$ cat config.mk
export PLATFORM = ihp-sg13g2
export DESIGN_NAME = systolic_mac_pe
export DESIGN_NICKNAME = d
export VERILOG_FILES = /design/src/rtl/systolic_mac_pe.sv
export SDC_FILE = /design/constraint.sdc
export NUM_CORES = 1
export LEC_CHECK = 0
export ABC_CLOCK_PERIOD_IN_PS = 5700
export BUFFER_PORTS_ARGS = -buffer_cell sg13g2_buf_2
export CORE_ASPECT_RATIO = 1.75
export CORE_UTILIZATION = 40
export DETAILED_ROUTE_END_ITERATION = 16
export SLEW_MARGIN = 20
export SYNTH_ARGS = -nofsm -noshare
export SYNTH_HDL_FRONTEND = slang
export SYNTH_SLANG_ARGS = --single-unit
$ cat constraint.sdc
create_clock -name clk -period 5.7 [get_ports clk]
set_clock_uncertainty 0.15 [all_clocks]
set_input_delay 0.285 -clock clk [delete_from_list [all_inputs] [get_ports clk]]
set_output_delay 0.285 -clock clk [all_outputs]
set_load 0.05 [all_outputs]
$ cat src/rtl/systolic_mac_pe.sv
// Output-stationary systolic MAC processing element: east/south operand forwarding,
// guarded full-precision accumulation, round/saturate/ReLU once per dot product, column drain chain.
module systolic_mac_pe #(
  parameter int N     = 16,
  parameter int FRAC  = 10,
  parameter int GUARD = 8
) (
  input  logic         clk,
  input  logic         rst,
  input  logic [N-1:0] a_in,
  input  logic [N-1:0] b_in,
  input  logic         valid_in,
  input  logic         first_in,
  input  logic         last_in,
  input  logic         relu_en,
  output logic [N-1:0] a_out,
  output logic [N-1:0] b_out,
  output logic         valid_out,
  output logic         first_out,
  output logic         last_out,
  input  logic         shift_en,
  input  logic [N-1:0] psum_in,
  input  logic         psum_valid_in,
  output logic [N-1:0] psum_out,
  output logic         psum_valid_out,
  input  logic         clr_err,
  output logic         acc_sat,
  output logic         overrun,
  output logic         o_dbg_state
);

  localparam int ACC_W = 2 * N + GUARD;
  localparam logic [ACC_W:0] RND = {{ACC_W{1'b0}}, 1'b1} << (FRAC - 1);

  typedef enum logic {S_IDLE = 1'b0, S_ACC = 1'b1} state_t;

  state_t             r_state;
  state_t             w_state_next;
  logic               w_eff_first;
  logic               w_done;

  logic [N-1:0]       r_a_out;
  logic [N-1:0]       r_b_out;
  logic               r_valid_out;
  logic               r_first_out;
  logic               r_last_out;
  logic [ACC_W-1:0]   r_acc;
  logic [N-1:0]       r_psum;
  logic               r_psum_valid;
  logic               r_acc_sat;
  logic               r_overrun;

  logic [2*N-1:0]     w_prod;
  logic [ACC_W-1:0]   w_base;
  logic [ACC_W:0]     w_sum;
  logic               w_sum_ovf;
  logic [ACC_W-1:0]   w_acc_next;
  logic [ACC_W:0]     w_rnd;
  logic [ACC_W:0]     w_shr;
  logic [ACC_W-N+1:0] w_hi;
  logic [N-1:0]       w_res_sat;
  logic [N-1:0]       w_res;
  logic               w_ovr_set;

  // FSM state register
  always_ff @(posedge clk or posedge rst) begin
    if (rst) r_state <= S_IDLE;
    else     r_state <= w_state_next;
  end

  // FSM next state: only valid terms move the machine
  always_comb begin
    w_state_next = r_state;
    if (valid_in) begin
      if (last_in) w_state_next = S_IDLE;
      else         w_state_next = S_ACC;
    end
  end

  // FSM outputs: an IDLE term always starts a fresh dot product
  always_comb begin
    w_eff_first = (r_state == S_IDLE) || first_in;
    w_done      = valid_in && last_in;
  end

  assign o_dbg_state = r_state;

  assign w_prod = $signed(a_in) * $signed(b_in);

  always_comb begin
    w_base    = w_eff_first ? '0 : r_acc;
    w_sum     = {w_base[ACC_W-1], w_base} + {{(GUARD + 1){w_prod[2*N-1]}}, w_prod};
    w_sum_ovf = w_sum[ACC_W] ^ w_sum[ACC_W-1];
    if (w_sum_ovf)
      w_acc_next = w_sum[ACC_W] ? {1'b1, {(ACC_W-1){1'b0}}} : {1'b0, {(ACC_W-1){1'b1}}};
    else
      w_acc_next = w_sum[ACC_W-1:0];
  end

  // One extra bit keeps the half-LSB rounding add from wrapping
  always_comb begin
    w_rnd = {w_acc_next[ACC_W-1], w_acc_next} + RND;
    w_shr = $signed(w_rnd) >>> FRAC;
    w_hi  = w_shr[ACC_W:N-1];
    if ((&w_hi) || !(|w_hi))
      w_res_sat = w_shr[N-1:0];
    else
      w_res_sat = w_shr[ACC_W] ? {1'b1, {(N-1){1'b0}}} : {1'b0, {(N-1){1'b1}}};
    w_res = (relu_en && w_res_sat[N-1]) ? '0 : w_res_sat;
  end

  // A local result displaces whatever the drain register would have held or received
  assign w_ovr_set = w_done && (shift_en ? psum_valid_in : r_psum_valid);

  always_ff @(posedge clk or posedge rst) begin
    if (rst) begin
      r_a_out      <= '0;
      r_b_out      <= '0;
      r_valid_out  <= 1'b0;
      r_first_out  <= 1'b0;
      r_last_out   <= 1'b0;
      r_acc        <= '0;
      r_psum       <= '0;
      r_psum_valid <= 1'b0;
      r_acc_sat    <= 1'b0;
      r_overrun    <= 1'b0;
    end else begin
      r_a_out     <= a_in;
      r_b_out     <= b_in;
      r_valid_out <= valid_in;
      r_first_out <= first_in;
      r_last_out  <= last_in;
      if (valid_in) r_acc <= w_acc_next;
      if (w_done) begin
        r_psum       <= w_res;
        r_psum_valid <= 1'b1;
      end else if (shift_en) begin
        r_psum       <= psum_in;
        r_psum_valid <= psum_valid_in;
      end
      r_acc_sat <= (valid_in && w_sum_ovf) || (r_acc_sat && !clr_err);
      r_overrun <= w_ovr_set || (r_overrun && !clr_err);
    end
  end

  assign a_out          = r_a_out;
  assign b_out          = r_b_out;
  assign valid_out      = r_valid_out;
  assign first_out      = r_first_out;
  assign last_out       = r_last_out;
  assign psum_out       = r_psum;
  assign psum_valid_out = r_psum_valid;
  assign acc_sat        = r_acc_sat;
  assign overrun        = r_overrun;

endmodule
==> run_results.csv, run 1 <==
group,metric,value,unit
clocking,cts.clk_slew.worst_paths,0.03,ns
synth,synthesis.area,0.04783,mm^2
sta,rsz0062_at_grt,"true",
synth,yosysUniqueCellTypes,37,
place,gp_congestion,0.5164,
worst_setup_path,slowest_stage,"dlygate4sd3_1",
sta,fin_crit_sh,0.9557,
synth,netlist_instances,4223,
worst_setup_path,critPathArrivalTime,5.42,ns
sta,report.final.slew_viol_count,0,
routing,first_pass_iters,5,
place,dpl.hpwl,102800,um
floorplan,die_w,296.4,um
sta,max_freq,0.1836,GHz
outcome,violations,"fanout limit",
global_routing,grt_pass1_wl,181800,um
clocking,cts_tree,"built",
hold_path,hold_class,"in -> reg",
synth,ys_seq_area_frac,0.09731,
routing,wl,121300,um
worst_setup_path,critical_path.max_fanout,8,
floorplan,start_util,0.4038,
finish,mostFrequentLayoutCells,"565 x nand2_1, 489 x xnor2_1, 476 x buf_1, 457 x o21ai_1, 263 x a21oi_1",
clocking,htreeDepth,4,
sta,drv_fanout,1,
floorplan,ios,112,
sta,maxSlewHeadroom,0.8266,
synth,syn_nets,4280,
run,drv_cap,0,
finish,final_common_cell,"nand2_1",
routing,drtIter0Drc,2632,
routing,final_antenna_net_count,0,
finish,layout-drive-gt1-share,0.06496,
clocking,cts_root_buf,"buf_16",
finish,area_growth_syn_to_layout,1.373,%
clocking,numCtsBuffers,17,
worst_setup_path,critPathCaptureType,"flip-flop",
worst_setup_path,cp_data_required_time,5.68,ns
outcome,status,"complete, but fails checks",
worst_setup_path,path_class,"in -> reg",
global_routing,overflow,0,
routing,drc,0,
worst_setup_path,cp_slowest_stage_delay,0.35,ns
clocking,clk_latency,0.25,ns
finish,nets,4461,
routing,vias_per_cell,6.837,
routing,post_drt_wl_per_cell,27.55,um
synth,yosys_warnings,1,
global_routing,grt_max_degree,17,
finish,antenna_cells,0,
synth,avgSynthCellArea,11.33,um^2
floorplan,dieHeight,492.5,um
sta,setup_viol_count_final,0,
floorplan,taps,0,
global_routing,grt.total_usage,0.1056,
global_routing,antenna_found_initial,1,
finish,post-route-util,0.4094,
floorplan,std_cell_rows,120,
global_routing,grt_pass1_vias,26180,
floorplan,die-area,0.1460,mm^2
sta,tightestPinTransition,0.4347,ns
place,portBuffers,111,
worst_setup_path,startpoint_type,"primary input",
floorplan,core,0.1184,mm^2
sta,fin_hold_ws,0.07189,ns
clocking,numClockSinks,95,
sta,hold_viol,0,
routing,vias,30110,
sta,period_needed,5.448,ns
clocking,max-clock-path-buffers,2,
synth,ys_seq_elements,95,
==> metal layers <==
layer / global-route usage / wire length (um) / part of all wire
Metal3: 0.1199 / 39280 / 0.32
Metal4: 0.01749 / 16410 / 0.14
Metal5: 0 / 85 / 0.00070
Metal2: 0.3071 / 65540 / 0.54
==> Yosys cell counts <==
cell | count | share of area
mux2_1 | 56 | 0.021
inv_1 | 114 | 0.013
nand2_1 | 565 | 0.086
xnor2_1 | 489 | 0.15
nand3_1 | 118 | 0.022
xor2_1 | 164 | 0.050
a22oi_1 | 142 | 0.032
nand3b_1 | 31 | 0.0082
buf_8 | 73 | 0.036
and3_1 | 43 | 0.011
buf_2 | 109 | 0.021
nor4_2 | 9 | 0.0041
a21oi_1 | 269 | 0.051
a21o_1 | 135 | 0.036
buf_4 | 76 | 0.023
or2_1 | 75 | 0.014
nand4_1 | 78 | 0.018
nor3_1 | 91 | 0.017
nor3_2 | 15 | 0.0051
nor2b_1 | 62 | 0.012
nor2_1 | 246 | 0.037
a221oi_1 | 102 | 0.031
nand2b_1 | 110 | 0.021
buf_16 | 2 | 0.0019
nor2b_2 | 2 | 0.00053
dfrbpq_1 | 95 | 0.097
or4_1 | 6 | 0.0018
nand2b_2 | 4 | 0.0012
and4_1 | 25 | 0.0076
a21oi_2 | 25 | 0.0076
nor4_1 | 28 | 0.0064
o21ai_1 | 457 | 0.087
buf_1 | 255 | 0.039
a21o_2 | 2 | 0.00061
nand2_2 | 9 | 0.0020
or3_1 | 33 | 0.0088
and2_1 | 108 | 0.020
==> through the flow <==
step           worst slack, ns  std cells  TNS, ns  cell area, um^2
2_1_floorplan           0.9683       4223        0            47830
3_3_place_gp           0.07898       4266        0            46560
3_5_place_dp           0.01116       4266        0            46560
4_1_cts                0.07821       4296        0            47540
5_1_grt               -0.04284       4403  -0.1244            48490
6_report                0.2522       4403        0            48490
==> sequential cells by signal, indices dropped and copies added (netlist names) <==
name and cells:
valid_out 1, a_out 16, o_dbg_state 1, overrun 1, last_out 1, psum_out 16
acc_sat 1, b_out 16, r_acc 40, first_out 1, psum_valid_out 1
==> area by class of cell <==
type	instances	area, um^2
inverters	114	620.5
clock inverters	1	5.443
flip-flops and latches	95	4654
clock buffers	17	771.1
repair buffers	677	5559
fillers	7901	69960
multi-input cells	3499	36880
==> kinds of logic (layout without fill, tap and decap cells) <==
kind of cell / Yosys count / in the layout / share of synthesized area
compound gates: 1132 / 1132 / 0.2449
xor+xnor: 653 / 653 / 0.1982
buf+inv: 629 / 809 / 0.1333
flops: 95 / 95 / 0.09731
mux: 56 / 56 / 0.02125
simple gates: 1658 / 1658 / 0.3050
==> what timing repair did <==
action | in CTS | in global routing
hold buffers | 12 | 0
endpoints found under the hold margin | 14 | 0
resized for setup | 0 | 15
setup buffers | 0 | 107
endpoints found under the setup margin | 0 | 30
==> worst max-delay path: cells and delay by family <==
kind                      cells  cell delay [ns]
xor gates and xnor gates      7             1.07
AOI/OAI and AO/OA            11             1.61
and+or+nand+nor               8             1.42
buffers and inverters         5             1.04
==> worst paths after layout <==
| kind | start | end | slack, ns | depth (start not counted) |
|---|---|---|---|---|
| setup reg to reg | o_dbg_state | psum_out[0] | 0.53 | 30 |
| setup / recovery | a_in[4] | psum_out[0] | 0.25 | 31 |
| hold reg to reg | psum_out[14] | psum_out[14] | 0.14 | 2 |
| max in group asynchronous | rst | b_out[6] | 4.01 | 6 |
| hold / removal | a_in[11] | a_out[11] | 0.07 | 1 |
| min in group asynchronous | rst | psum_out[1] | 0.31 | 3 |
Power of run 1 is not shown: default switching activity piles up to over one toggle a cycle in this logic, so the estimate is an artifact.
==> run 2, diff against run 1 <==
--- a/config.mk
+++ b/config.mk
@@ -10,6 +10,7 @@
 export CORE_ASPECT_RATIO = 1.75
 export CORE_UTILIZATION = 40
 export DETAILED_ROUTE_END_ITERATION = 16
+export RECOVER_POWER = 50
 export SLEW_MARGIN = 20
 export SYNTH_ARGS = -nofsm -noshare
 export SYNTH_HDL_FRONTEND = slang
==> run_results.csv, run 2 (same netlist as run 1, synthesis figures left out) <==
group,metric,value,unit
outcome,status,"complete, but fails checks",
outcome,violations,"fanout limit",
floorplan,die_w,296.4,um
global_routing,use_metal2,0.3071,
run,drv_cap,0,
global_routing,grt_busiest_layer,"Metal2",
worst_setup_path,path_common_cell,"o21ai_1",
worst_setup_path,startpoint_type,"primary input",
worst_setup_path,slowest_stage,"dlygate4sd3_1",
floorplan,core,0.1184,mm^2
floorplan,std_cell_rows,120,
clocking,cts.clk_slew.worst_paths,0.03,ns
finish,layout-drive-gt1-share,0.05905,
place,portBuffers,111,
clocking,max-clock-path-buffers,2,
sta,maxSlewHeadroom,0.8311,
routing,first_pass_iters,6,
global_routing,antenna_found_initial,1,
sta,rsz0062_at_grt,"true",
place,dpl.hpwl,102800,um
clocking,numClockSinks,95,
sta,max_freq,0.1832,GHz
clocking,htreeDepth,4,
routing,wl,121100,um
place,dp_cells,4266,
worst_setup_path,critPathCaptureType,"flip-flop",
global_routing,grtUsagemetal3,0.1199,
finish,stdcell_count,4403,
finish,mostFrequentLayoutCells,"565 x nand2_1, 502 x buf_1, 489 x xnor2_1, 457 x o21ai_1, 263 x a21oi_1",
clocking,cts_tree,"built",
global_routing,metal4_usage,0.01749,
place,gp_congestion,0.5164,
global_routing,grt_max_degree,17,
clocking,numCtsBuffers,17,
finish,nets,4461,
sta,period_needed,5.460,ns
sta,tightestPinTransition,0.4236,ns
routing,vias_per_cell,6.825,
hold_path,hp-start,"a_in[9]",
hold_path,hold_class,"in -> reg",
worst_setup_path,r2r_cells,30,
routing,post_drt_wl_per_cell,27.51,um
finish,area_growth_syn_to_layout,1.275,%
finish,post-route-util,0.4090,
worst_setup_path,path_buf_inv,6,
sta,hold_viol,0,
worst_setup_path,critical_path.max_fanout,8,
floorplan,start_util,0.4038,
worst_setup_path,cp_data_required_time,5.67,ns
clocking,clk_latency,0.25,ns
sta,setup_viol_count_final,0,
worst_setup_path,r2r_setup_slack,0.54,ns
floorplan,dieHeight,492.5,um
worst_setup_path,crit_family,"compound AO/OA/AOI/OAI gates",
finish,fillers,7903,
hold_path,min_to,"a_out[9]",
routing,drtIter0Drc,2689,
finish,largest_register_ffs,40,
hold_path,hold_depth,1,
sta,report.final.slew_viol_count,0,
floorplan,taps,0,
finish,seqCellArea,0.004654,mm^2
floorplan,ios,112,
finish,final_common_cell,"nand2_1",
worst_setup_path,critPathArrivalTime,5.43,ns
finish,multi_input_area,0.03688,mm^2
clocking,cts_root_buf,"buf_16",
routing,final_antenna_net_count,0,
global_routing,grt_pass1_wl,181800,um
worst_setup_path,r2r_start,"o_dbg_state",
global_routing,grt_pass1_vias,26180,
routing,vias,30050,
global_routing,overflow,0,
worst_setup_path,path_class,"in -> reg",
finish,antenna_cells,0,
worst_setup_path,cp_slowest_stage_delay,0.35,ns
floorplan,die-area,0.1460,mm^2
sta,drv_fanout,1,
global_routing,grt.total_usage,0.1056,
routing,drc,0,
finish,largest_register,"r_acc",
worst_setup_path,timing.rr.end,"psum_out[0]",
sta,fin_crit_sh,0.9578,
sta,final.setup.tns,0,ns
## run 2: area by class of cell
class                           instances  area share
Clock buffer                           17     0.01592
Inverter                              114     0.01281
Sequential cell                        95     0.09607
Timing Repair Buffer                  677      0.1138
Clock inverter                          1   0.0001124
Multi-Input combinational cell       3499      0.7613
## run 2: worst register-to-register path: cells and delay by family (launching register included)
| kind | cells | stage delay [ns] |
|---|---|---|
| AO/OA/AOI/OAI | 9 | 1.05 |
| XOR/XNOR | 6 | 0.98 |
| buffers and inverters | 6 | 0.98 |
| flip-flops | 1 | 0.21 |
| AND/OR/NAND/NOR | 9 | 1.69 |
## run 2: how the worst max path moves through the flow
stage               depth (start not counted)   startpoint  slack (ns)           to
floorplan                                  35  o_dbg_state        0.97  psum_out[3]
global placement                           31      b_in[3]        0.08  psum_out[1]
detailed placement                         31     a_in[13]        0.01  psum_out[2]
CTS                                        30      b_in[2]        0.08  psum_out[2]
global route                               33      b_in[8]       -0.04  psum_out[6]
finish                                     32      a_in[4]        0.24  psum_out[2]
## run 2: timing repair
action,in CTS,in global routing
setup buffers,0,107
resized for setup,0,15
setup endpoints to repair,0,30
hold buffers,12,0
hold endpoints to repair,14,0
## run 2: stage by stage
| step | area, um^2 | setup WS [ns] | hold slack [ns] |
|---|---|---|---|
| 2_1_floorplan | 47830 | 0.9683 | 0.1270 |
| 3_3_place_gp | 46560 | 0.07898 | 0.1293 |
| 3_5_place_dp | 46560 | 0.01116 | 0.1324 |
| 4_1_cts | 47540 | 0.07821 | 0.01022 |
| 5_1_grt | 48440 | -0.04284 | 0.01727 |
| 6_report | 48440 | 0.2404 | 0.1240 |
## run 2: routing by layer
layer / wire, um / up-vias
Metal1: - / 14740
Metal2: 65100 / 13640
Metal3: 39190 / 1666
Metal4: 16770 / 6
Metal5: 44 / -
Power of run 2 is left out for the same reason.
